===== config.mk =====
export PLATFORM = ihp-sg13g2
export DESIGN_NAME = conv_feeder_flat
export DESIGN_NICKNAME = d
export VERILOG_FILES = /design/src/rtl/conv_feeder_if.sv /design/src/rtl/conv_feeder.sv /design/src/flat_wrapper.sv
export SDC_FILE = /design/constraint.sdc
export NUM_CORES = 1
export LEC_CHECK = 0
export ABC_AREA = 0
export BUFFER_PORTS_ARGS = -buffer_cell sg13g2_buf_2
export CAP_MARGIN = 20
export CORE_MARGIN = 20
export CORE_UTILIZATION = 27
export CTS_CLUSTER_SIZE = 8
export DETAILED_ROUTE_END_ITERATION = 8
export PLACE_DENSITY_LB_ADDON = 0.25
export SLEW_MARGIN = 0
export SYNTH_ARGS = -nofsm -noshare
export SYNTH_HDL_FRONTEND = slang
export SYNTH_SLANG_ARGS = --single-unit

===== constraint.sdc =====
create_clock -name clk -period 2.7 [get_ports clk]
set_input_delay 0.405 -clock clk [delete_from_list [all_inputs] [get_ports clk]]
set_output_delay 0.405 -clock clk [all_outputs]
set_load 0.03 [all_outputs]

===== src/rtl/conv_feeder_if.sv =====
// Bus bundle for conv_feeder: SRAM read port plus the pixel-word stream to conv.
interface conv_feeder_if #(
  parameter int ADDR_W = 16
);
  logic              mem_en;
  logic [ADDR_W-1:0] mem_addr;
  logic [31:0]       mem_rdata;
  logic [31:0]       out_data;
  logic              out_valid;
  logic              out_ready;
  logic              win_last;

  modport master (
    output mem_en, mem_addr, out_data, out_valid, win_last,
    input  mem_rdata, out_ready
  );

  modport slave (
    input  mem_en, mem_addr, out_data, out_valid, win_last,
    output mem_rdata, out_ready
  );
endinterface


===== src/rtl/conv_feeder.sv =====
// conv_feeder: walks a signed 8-bit feature map in SRAM and streams 4-pixel
// words for the conv 3-row shift register, bottom row of each window first.
module conv_feeder #(
  parameter int IMG_W  = 16,
  parameter int IMG_H  = 16,
  parameter int ADDR_W = 16
) (
  input  logic              clk,
  input  logic              reset_n,
  input  logic              start,
  input  logic [ADDR_W-1:0] base_addr,
  output logic              busy,
  output logic              done,
  conv_feeder_if.master     bus
);

  localparam int WC_MAX = (IMG_W - 4) / 2;
  localparam int RB_MAX = IMG_H - 3;
  localparam int WC_W   = $clog2(IMG_W);
  localparam int RB_W   = $clog2(IMG_H);

  typedef enum logic [2:0] {IDLE, RDA, RDB, CAP, PUSH} state_t;

  state_t            state_q;
  logic [RB_W-1:0]   rb_q, rb_d;
  logic [WC_W-1:0]   wc_q, wc_d;
  logic [1:0]        ph_q, ph_d;
  logic [ADDR_W-1:0] base_q;
  logic [15:0]       lo_q;
  logic              busy_q, done_q, mem_en_q, out_valid_q, win_last_q;
  logic [ADDR_W-1:0] mem_addr_q;
  logic [31:0]       out_data_q;

  logic              last_word;
  logic [ADDR_W-1:0] addr_cur, addr_nxt, addr_first;

  // Word-aligned SRAM address of the word holding window (rb,wc) row phase ph.
  function automatic logic [ADDR_W-1:0] word_addr(
    input logic [ADDR_W-1:0] base,
    input logic [RB_W-1:0]   rb,
    input logic [WC_W-1:0]   wc,
    input logic [1:0]        ph
  );
    logic [ADDR_W-1:0] row, sum;
    row = ADDR_W'(rb) + ADDR_W'(2) - ADDR_W'(ph);
    sum = base + row * ADDR_W'(IMG_W) + (ADDR_W'(wc) << 1);
    return {sum[ADDR_W-1:2], 2'b00};
  endfunction

  // Next counter values and the addresses needed at each read launch.
  always_comb begin
    ph_d = ph_q;
    wc_d = wc_q;
    rb_d = rb_q;
    if (ph_q == 2'd2) begin
      ph_d = '0;
      if (wc_q == WC_W'(WC_MAX)) begin
        wc_d = '0;
        rb_d = rb_q + RB_W'(1);
      end else begin
        wc_d = wc_q + WC_W'(1);
      end
    end else begin
      ph_d = ph_q + 2'd1;
    end
    last_word  = (ph_q == 2'd2) && (wc_q == WC_W'(WC_MAX)) && (rb_q == RB_W'(RB_MAX));
    addr_cur   = word_addr(base_q, rb_q, wc_q, ph_q);
    addr_nxt   = word_addr(base_q, rb_d, wc_d, ph_d);
    addr_first = word_addr(base_addr, '0, '0, '0);
  end

  // Control FSM; every output is registered so reads launch the cycle after
  // the state decision that requests them.
  always_ff @(posedge clk or negedge reset_n) begin
    if (!reset_n) begin
      state_q     <= IDLE;
      rb_q        <= '0;
      wc_q        <= '0;
      ph_q        <= '0;
      base_q      <= '0;
      lo_q        <= '0;
      busy_q      <= 1'b0;
      done_q      <= 1'b0;
      mem_en_q    <= 1'b0;
      mem_addr_q  <= '0;
      out_data_q  <= '0;
      out_valid_q <= 1'b0;
      win_last_q  <= 1'b0;
    end else begin
      done_q <= 1'b0;
      case (state_q)
        IDLE: begin
          // A start coinciding with the done pulse is not taken.
          if (start && !done_q) begin
            base_q     <= base_addr;
            rb_q       <= '0;
            wc_q       <= '0;
            ph_q       <= '0;
            busy_q     <= 1'b1;
            mem_en_q   <= 1'b1;
            mem_addr_q <= addr_first;
            state_q    <= RDA;
          end
        end
        RDA: begin
          // Odd columns straddle two words: fetch the following word too.
          mem_en_q   <= wc_q[0];
          mem_addr_q <= addr_cur + ADDR_W'(4);
          state_q    <= RDB;
        end
        RDB: begin
          lo_q <= bus.mem_rdata[31:16];
          if (!wc_q[0]) begin
            out_data_q  <= bus.mem_rdata;
            out_valid_q <= 1'b1;
            win_last_q  <= (ph_q == 2'd2);
            state_q     <= PUSH;
          end else begin
            mem_en_q <= 1'b0;
            state_q  <= CAP;
          end
        end
        CAP: begin
          out_data_q  <= {bus.mem_rdata[15:0], lo_q};
          out_valid_q <= 1'b1;
          win_last_q  <= (ph_q == 2'd2);
          state_q     <= PUSH;
        end
        PUSH: begin
          if (bus.out_ready) begin
            out_valid_q <= 1'b0;
            win_last_q  <= 1'b0;
            if (last_word) begin
              busy_q  <= 1'b0;
              done_q  <= 1'b1;
              state_q <= IDLE;
            end else begin
              rb_q       <= rb_d;
              wc_q       <= wc_d;
              ph_q       <= ph_d;
              mem_en_q   <= 1'b1;
              mem_addr_q <= addr_nxt;
              state_q    <= RDA;
            end
          end
        end
        default: state_q <= IDLE;
      endcase
    end
  end

  assign busy          = busy_q;
  assign done          = done_q;
  assign bus.mem_en    = mem_en_q;
  assign bus.mem_addr  = mem_addr_q;
  assign bus.out_data  = out_data_q;
  assign bus.out_valid = out_valid_q;
  assign bus.win_last  = win_last_q;

endmodule

===== src/flat_wrapper.sv =====
// flat-port wrapper written by rule: the top's interface ports become plain ports
module conv_feeder_flat 
#(
  parameter int IMG_W  = 16,
  parameter int IMG_H  = 16,
  parameter int ADDR_W = 16
)
  (clk, reset_n, start, base_addr, busy, done, bus_mem_en, bus_mem_addr, bus_out_data, bus_out_valid, bus_win_last, bus_mem_rdata, bus_out_ready);
  conv_feeder_if #(.ADDR_W(ADDR_W)) bus_i ();
  input  logic clk;
  input  logic reset_n;
  input  logic start;
  input  logic [ADDR_W-1:0] base_addr;
  output logic busy;
  output logic done;
  output wire logic [$bits(bus_i.mem_en)-1:0] bus_mem_en;
  output wire logic [$bits(bus_i.mem_addr)-1:0] bus_mem_addr;
  output wire logic [$bits(bus_i.out_data)-1:0] bus_out_data;
  output wire logic [$bits(bus_i.out_valid)-1:0] bus_out_valid;
  output wire logic [$bits(bus_i.win_last)-1:0] bus_win_last;
  input wire logic [$bits(bus_i.mem_rdata)-1:0] bus_mem_rdata;
  input wire logic [$bits(bus_i.out_ready)-1:0] bus_out_ready;
  assign bus_mem_en = bus_i.mem_en;
  assign bus_mem_addr = bus_i.mem_addr;
  assign bus_out_data = bus_i.out_data;
  assign bus_out_valid = bus_i.out_valid;
  assign bus_win_last = bus_i.win_last;
  assign bus_i.mem_rdata = bus_mem_rdata;
  assign bus_i.out_ready = bus_out_ready;
  conv_feeder #(.IMG_W(IMG_W), .IMG_H(IMG_H), .ADDR_W(ADDR_W)) u_core (.clk(clk), .reset_n(reset_n), .start(start), .base_addr(base_addr), .busy(busy), .done(done), .bus(bus_i));
endmodule

; ---- Word level (Yosys, flattened, before mapping)
; Cells that the tools add are included.
; W data, S select, Z words.
[word_totals]
out_inout_bits = 53
regBits = 98
in_bits = 52
wordCells = 100
[op_classes]
addsub = 13
n_mux = 43
eq_ne = 13
reduce_logical = 18
[op_table]
columns = op, count
row1 = $pmux W32 S2, 1
row2 = $mux W16, 3
row3 = $pmux W16 S3, 1
row4 = $mux W4, 9
row5 = $add A16 B16 Y16, 2
row6 = $add A16 B5 Y16, 2
row7 = $mux W32, 1
row8 = $sub A12 B2 Y12, 2
row9 = $add A16 B3 Y16 const B, 1
row10 = $add A16 B6 Y16 const B, 1
row11 = $pmux W4 S2, 2
row12 = $pmux W3 S5, 1
row13 = $mux W1, 13
row14 = $reduce_and A4 Y1, 3
row15 = $add A4 B2 Y5 const B, 2
row16 = $mux W3, 3
row17 = $add A4 B1 Y4 const B, 2
row18 = $mux W2, 4
row19 = $eq A3 B2 Y1 const B, 2
row20 = $ne A2 B1 Y1 const B, 3
row21 = $ne A2 B2 Y1 const B, 3
row22 = $pmux W1 S3, 2
row23 = $reduce_and A2 Y1, 3
row24 = $reduce_bool A3 Y1, 2
row25 = 16 further kinds, 19

; ---- Longest topological paths before layout
[depth]
depth_word = 10
depth_mapped = 16
mapped_depth_nobuf = 12

; ---- Least setup slack after synthesis
; Ideal clock, no wire load.
[synth_path]
path_type = register to register
from = reg u_core.ph_q[1]
to = reg u_core.mem_addr_q[12] (netlist: u_core.bus.mem_addr[12])
stages_incl_launch_ff = 16
setup_slack_ns = 0.577
t_arrival_ns = 1.993
period_less_slack_ns = 2.123
path_buffers = 3
setup_ns = 0.130
path_cell_list = dfrbpq_1 -> buf_8 -> nor2b_2 -> buf_8 -> nand4_1 -> xor2_1 -> xnor2_1 -> a221oi_1 -> o21ai_1 -> a21o_1 -> a221oi_1 -> buf_2 -> nor2_1 -> xor2_1 -> a221oi_1 -> a22oi_1
[synth_via]
elab_chain_cells = 9
elab_cells_between_ends = 20
classes_between = 9 x add/sub / 2 x eq/ne / 6 x mux / 3 x reduce/logical
[synth_rtl]
columns = element, line
row1 = "start, declared", conv_feeder.sv:27  ; logic [1:0] ph_q, ph_d;
row2 = "start signal, assigned", conv_feeder.sv:140  ; ph_q <= ph_d;
row3 = $eq A2 B2 Y1, "conv_feeder.sv:55, conv_feeder.sv:66"
row4 = $mux W4, conv_feeder.sv:55  ; if (ph_q == 2'd2) begin
row5 = $add A4 B2 Y5, conv_feeder.sv:45  ; row = ADDR_W'(rb) + ADDR_W'(2) - ADDR_W'(ph);
row6 = $sub A12 B2 Y12, conv_feeder.sv:45
row7 = $add A16 B16 Y16, conv_feeder.sv:46  ; sum = base + row * ADDR_W'(IMG_W) + (ADDR_W'(wc) << 1);
row8 = $add A16 B5 Y16, conv_feeder.sv:46
row9 = $mux W16, conv_feeder.sv:133  ; if (last_word) begin
row10 = $mux W16, conv_feeder.sv:130  ; if (bus.out_ready) begin
row11 = $pmux W16 S3, conv_feeder.sv:91  ; case (state_q)
row12 = "end signal, assigned", conv_feeder.sv:101  ; mem_addr_q <= addr_first;
row13 = "end signal, assigned", conv_feeder.sv:108  ; mem_addr_q <= addr_cur + ADDR_W'(4);
row14 = "end signal, assigned", conv_feeder.sv:142  ; mem_addr_q <= addr_nxt;
row15 = "end, declared", conv_feeder.sv:31  ; logic [ADDR_W-1:0] mem_addr_q;
; Several ways; a longest one is shown, not always the timed one. The select of a mux whose other input is x is not followed.
; A chain may end at the register's enable or synchronous reset.

; ---- Worst setup path in the final report
[layout_path]
from = reg u_core.rb_q[0]
to = reg u_core.mem_addr_q[10] (netlist: u_core.bus.mem_addr[10])
[layout_via]
elab_chain_cells = 10
elab_cells_between_ends = 19
classes_between = 10 x add/sub / 2 x eq/ne / 5 x mux / 2 x reduce/logical
[layout_rtl]
columns = element, line
row1 = "start, declared", conv_feeder.sv:25  ; logic [RB_W-1:0] rb_q, rb_d;
row2 = "start signal, assigned", conv_feeder.sv:138  ; rb_q <= rb_d;
row3 = $add A4 B1 Y4, conv_feeder.sv:59  ; rb_d = rb_q + RB_W'(1);
row4 = $mux W4, conv_feeder.sv:57  ; if (wc_q == WC_W'(WC_MAX)) begin
row5 = $mux W4, conv_feeder.sv:55
row6 = $add A4 B2 Y5, conv_feeder.sv:45
row7 = $sub A12 B2 Y12, conv_feeder.sv:45
row8 = $add A16 B16 Y16, conv_feeder.sv:46
row9 = $add A16 B5 Y16, conv_feeder.sv:46
row10 = $mux W16, conv_feeder.sv:133
row11 = $mux W16, conv_feeder.sv:130
row12 = $pmux W16 S3, conv_feeder.sv:91
; Several ways; a longest one is shown, not always the timed one. The select of a mux whose other input is x is not followed.

==> impl_metrics.yaml <==
outcome:
  outcome: "finished with violations"
  violations: "fanout limit"
routing:
  drt_wl_total_um: 26200
  route.metal4.wl_um: 526
  drt_iter0_drc: 287
  dr_wl_metal3_um: 11900
  drc: 0
  num_vias: 5767
  viasPerCell: 6.13
  wl_metal2_um: 13800
  avgRoutedWirePerCell_um: 27.9
  dr.pass1.iters: 4
  detail-route-antenna-nets: 0
timing:
  fin_setup_tns_ns: 0
  clock_skew_ns: 0.00547
  period_share: 0.911
  rsz0062_at_grt: "no"
  min_period_ns: 2.46
  final_hold_viol_count: 0
  slew_violations: 0
  hold_slack_ns: 0.286
  relSlewSlack: 0.788
  tightest_slew_ns: 0.531
  drv_fanout: 1
  setup_viol: 0
  fmax_mhz: 406
logic_synthesis:
  syn_inst: 801
  synth_sequential_area_ratio: 0.393
  ys.flop_type: "dfrbpq_1"
  synth_seq_cells: 95
  synth_top_area_frac: 0.393
  synthTopCellsByArea: "dfrbpq_1, a21oi_1, mux2_1, xnor2_1, nor2_1"
  synth.distinct_cells: 35
  synth_top_area_cell: "dfrbpq_1"
  syn_area_um2: 11800
  yosysWarningCount: 1
  synth.avg_cell_area_um2: 14.8
final_layout:
  multi_input_area_um2: 6380
  regArea_um2: 4650
  drive_gt1_frac: 0.141
  area.growth.synth_to_final_pct: 14.4
  n_fill_cell: 2888
  diodes: 0
  final_nets: 994
  final_area_um2: 13500
clock_network:
  cts_hold_buf: 0
  cts.sink_count: 95
  cts_max_level: 4
  clockBufferDepth: 2
  path_clk_slew_ns: 0.03
  ctsRootBufferMaster: "buf_8"
  clock_latency_ns: 0.30
  cts_made_buffers: 17
  cts_tree: "done"
min_path:
  hp-class: "flop to flop"
  whs_path_depth: 2
setup_path:
  cp_common_cell: "buf_1"
  critPathMaxFanout: 7
  cp.arrival_ns: 2.63
  critPathRequiredTime_ns: 2.87
  worstRegToRegCells: 15
  cpLargestDelayFamily: "simple AND/OR/NAND/NOR gates"
  criticalPathCategory: "flop to flop"
  critPathCaptureType: "flop"
  path_cells: "buf_1 -> nor2b_2 -> nor4_1 -> o21ai_1 -> nor2b_1 -> nand2b_2 -> nor4_1 -> nor3_1 -> a221oi_1 -> buf_1 -> buf_1 -> nor2_1 -> xnor2_1 -> a221oi_1 -> a21oi_1"
  cpPeakStageDelay_ns: 0.35
  critical_path.slowest_cell: "nor4_1"
  cp-start-kind: "flop"
  cp.buffers_inverters: 3
  crit_cells: 15
job:
  maxCapViolCount: 0
die:
  fp.dieH_um: 249
  die_x_um: 249
  start_util: 0.278
  nWellTaps: 0
  io_pins: 105
  core_um2: 42600
  row_count: 54
  die_area_um2: 62200
placement:
  io_buffers: 101
  gp_congestion: 0.499
  postPlaceCellArea_um2: 12700
  dp_hpwl_um: 21000
global_route:
  antenna_found_initial: 0
  grt_pass1_vias: 6215
  grt_pass1_wl_um: 40600
  grt_max_degree: 17
  grt_use_metal3: 0.0953
  grtUsageTotal: 0.0568
  use_metal4: 0
  use_metal2: 0.136
  grt-ovfl-total: 0
  busiest_layer: "Metal2"
pwr:
  p_leak_uw: 1.88
  power_density_nw_per_um2: 514
  max-vdd-ir-drop_mv: 4.18
## registers in the layout, indices dropped and copies added, names as in the netlist
register / flops
u_core.busy: 1
u_core.bus.out_valid: 1
u_core.done: 1
u_core.base_q: 15
u_core.bus.mem_addr: 14
u_core.state_q: 3
u_core.bus.mem_en: 1
u_core.ph_q: 2
u_core.rb_q: 4
u_core.wc_q: 4
u_core.bus.win_last: 1
u_core.lo_q: 16
u_core.bus.out_data: 32
## cell type report
type	count	share of cell area
tie cells	2	0.00107
repair buffers	192	0.117
clock inverters	1	0.000402
flip-flops and latches	95	0.344
multi-input cells	607	0.471
inverters	27	0.0109
clock buffers	17	0.0553
## metrics by stage
step / std cells / total power, uW / utilization / setup slack, ns
after global placement: 918 / 5660 / 0.299 / 0.181
after global routing: 941 / 7420 / 0.318 / 0.00643
after detailed placement: 918 / 5670 / 0.299 / 0.131
after CTS: 936 / 7030 / 0.317 / 0.132
final: 941 / 6950 / 0.318 / 0.239
after floorplan: 802 / 4900 / - / 0.577
## power by group
part	switching [uW]	total, uW	internal, uW
sequential	279	3000	2730
clock	440	1330	888
combinational	1530	2620	1090
total	2240	6950	4710
## layer usage
layer | part of all wire | vias up
Metal1 | - | 3080
Metal2 | 0.53 | 2620
Metal3 | 0.45 | 67
Metal4 | 0.020 | 0
Metal5 | 0 | -
## worst min-delay path, cell delays in order (launching register included)
cell      delay (ns)
dfrbpq_1        0.18
nand2_1         0.03
nand2_1         0.04
## synth_stat cells, types with 4 or more instances
library cell  count
buf_1            50
inv_1            27
nor3_1           20
a22oi_1          21
nand3b_1         11
nor2b_1           7
nor2_1           83
and3_1            5
buf_2            13
a21oi_1          95
a21o_1           17
and2_1           46
nand3_1          14
a221oi_1         18
or2_1            10
xnor2_1          48
xor2_1           22
nand2_1          57
o21ai_1          48
nand4_1           7
nand2b_1         15
buf_8             5
or3_1             4
nor4_1            4
mux2_1           42
dfrbpq_1         95
## placed cells by master, fill, tap and decap left out, types with 10 or more instances in the layout
cell type  instances
xnor2_1           48
a221oi_1          18
buf_16            16
or2_1             10
buf_1             86
mux2_1            42
nand3b_1          11
nand2_1           57
a22oi_1           21
xor2_1            22
a21oi_1           95
inv_1             28
nand3_1           14
nor2_1            83
dfrbpq_1          95
buf_2            106
a21o_1            17
and2_1            46
o21ai_1           48
nor3_1            20
nand2b_1          15
## path summary, 6_finish.rpt
path / to / start / slack, ns
setup / recovery: u_core.bus.mem_addr[10] / u_core.rb_q[0] / 0.24
hold / removal: u_core.busy / u_core.busy / 0.29
setup reg to reg: u_core.bus.mem_addr[10] / u_core.rb_q[0] / 0.24
hold reg to reg: u_core.busy / u_core.busy / 0.29
max in group asynchronous: u_core.lo_q[12] / reset_n / 1.66
min in group asynchronous: u_core.wc_q[2] / reset_n / 0.36
## logic make-up (layout without fill, tap and decap cells)
family / after synthesis / count (layout) / synth area share
other cells: 1 / 2 / 0.000613
compound gates: 201 / 201 / 0.172
mux: 42 / 42 / 0.0644
flops: 95 / 95 / 0.393
simple gates: 294 / 294 / 0.217
xor+xnor: 70 / 70 / 0.0859
buf+inv: 98 / 237 / 0.0667
## timing repair
| item | in CTS | in global routing |
|---|---|---|
| endpoints found under the hold margin | 0 | 0 |
| setup endpoints to repair | 0 | 8 |
| setup buffers | 0 | 5 |
| resized for setup | 0 | 1 |
Power figures use the tool's default switching activity.
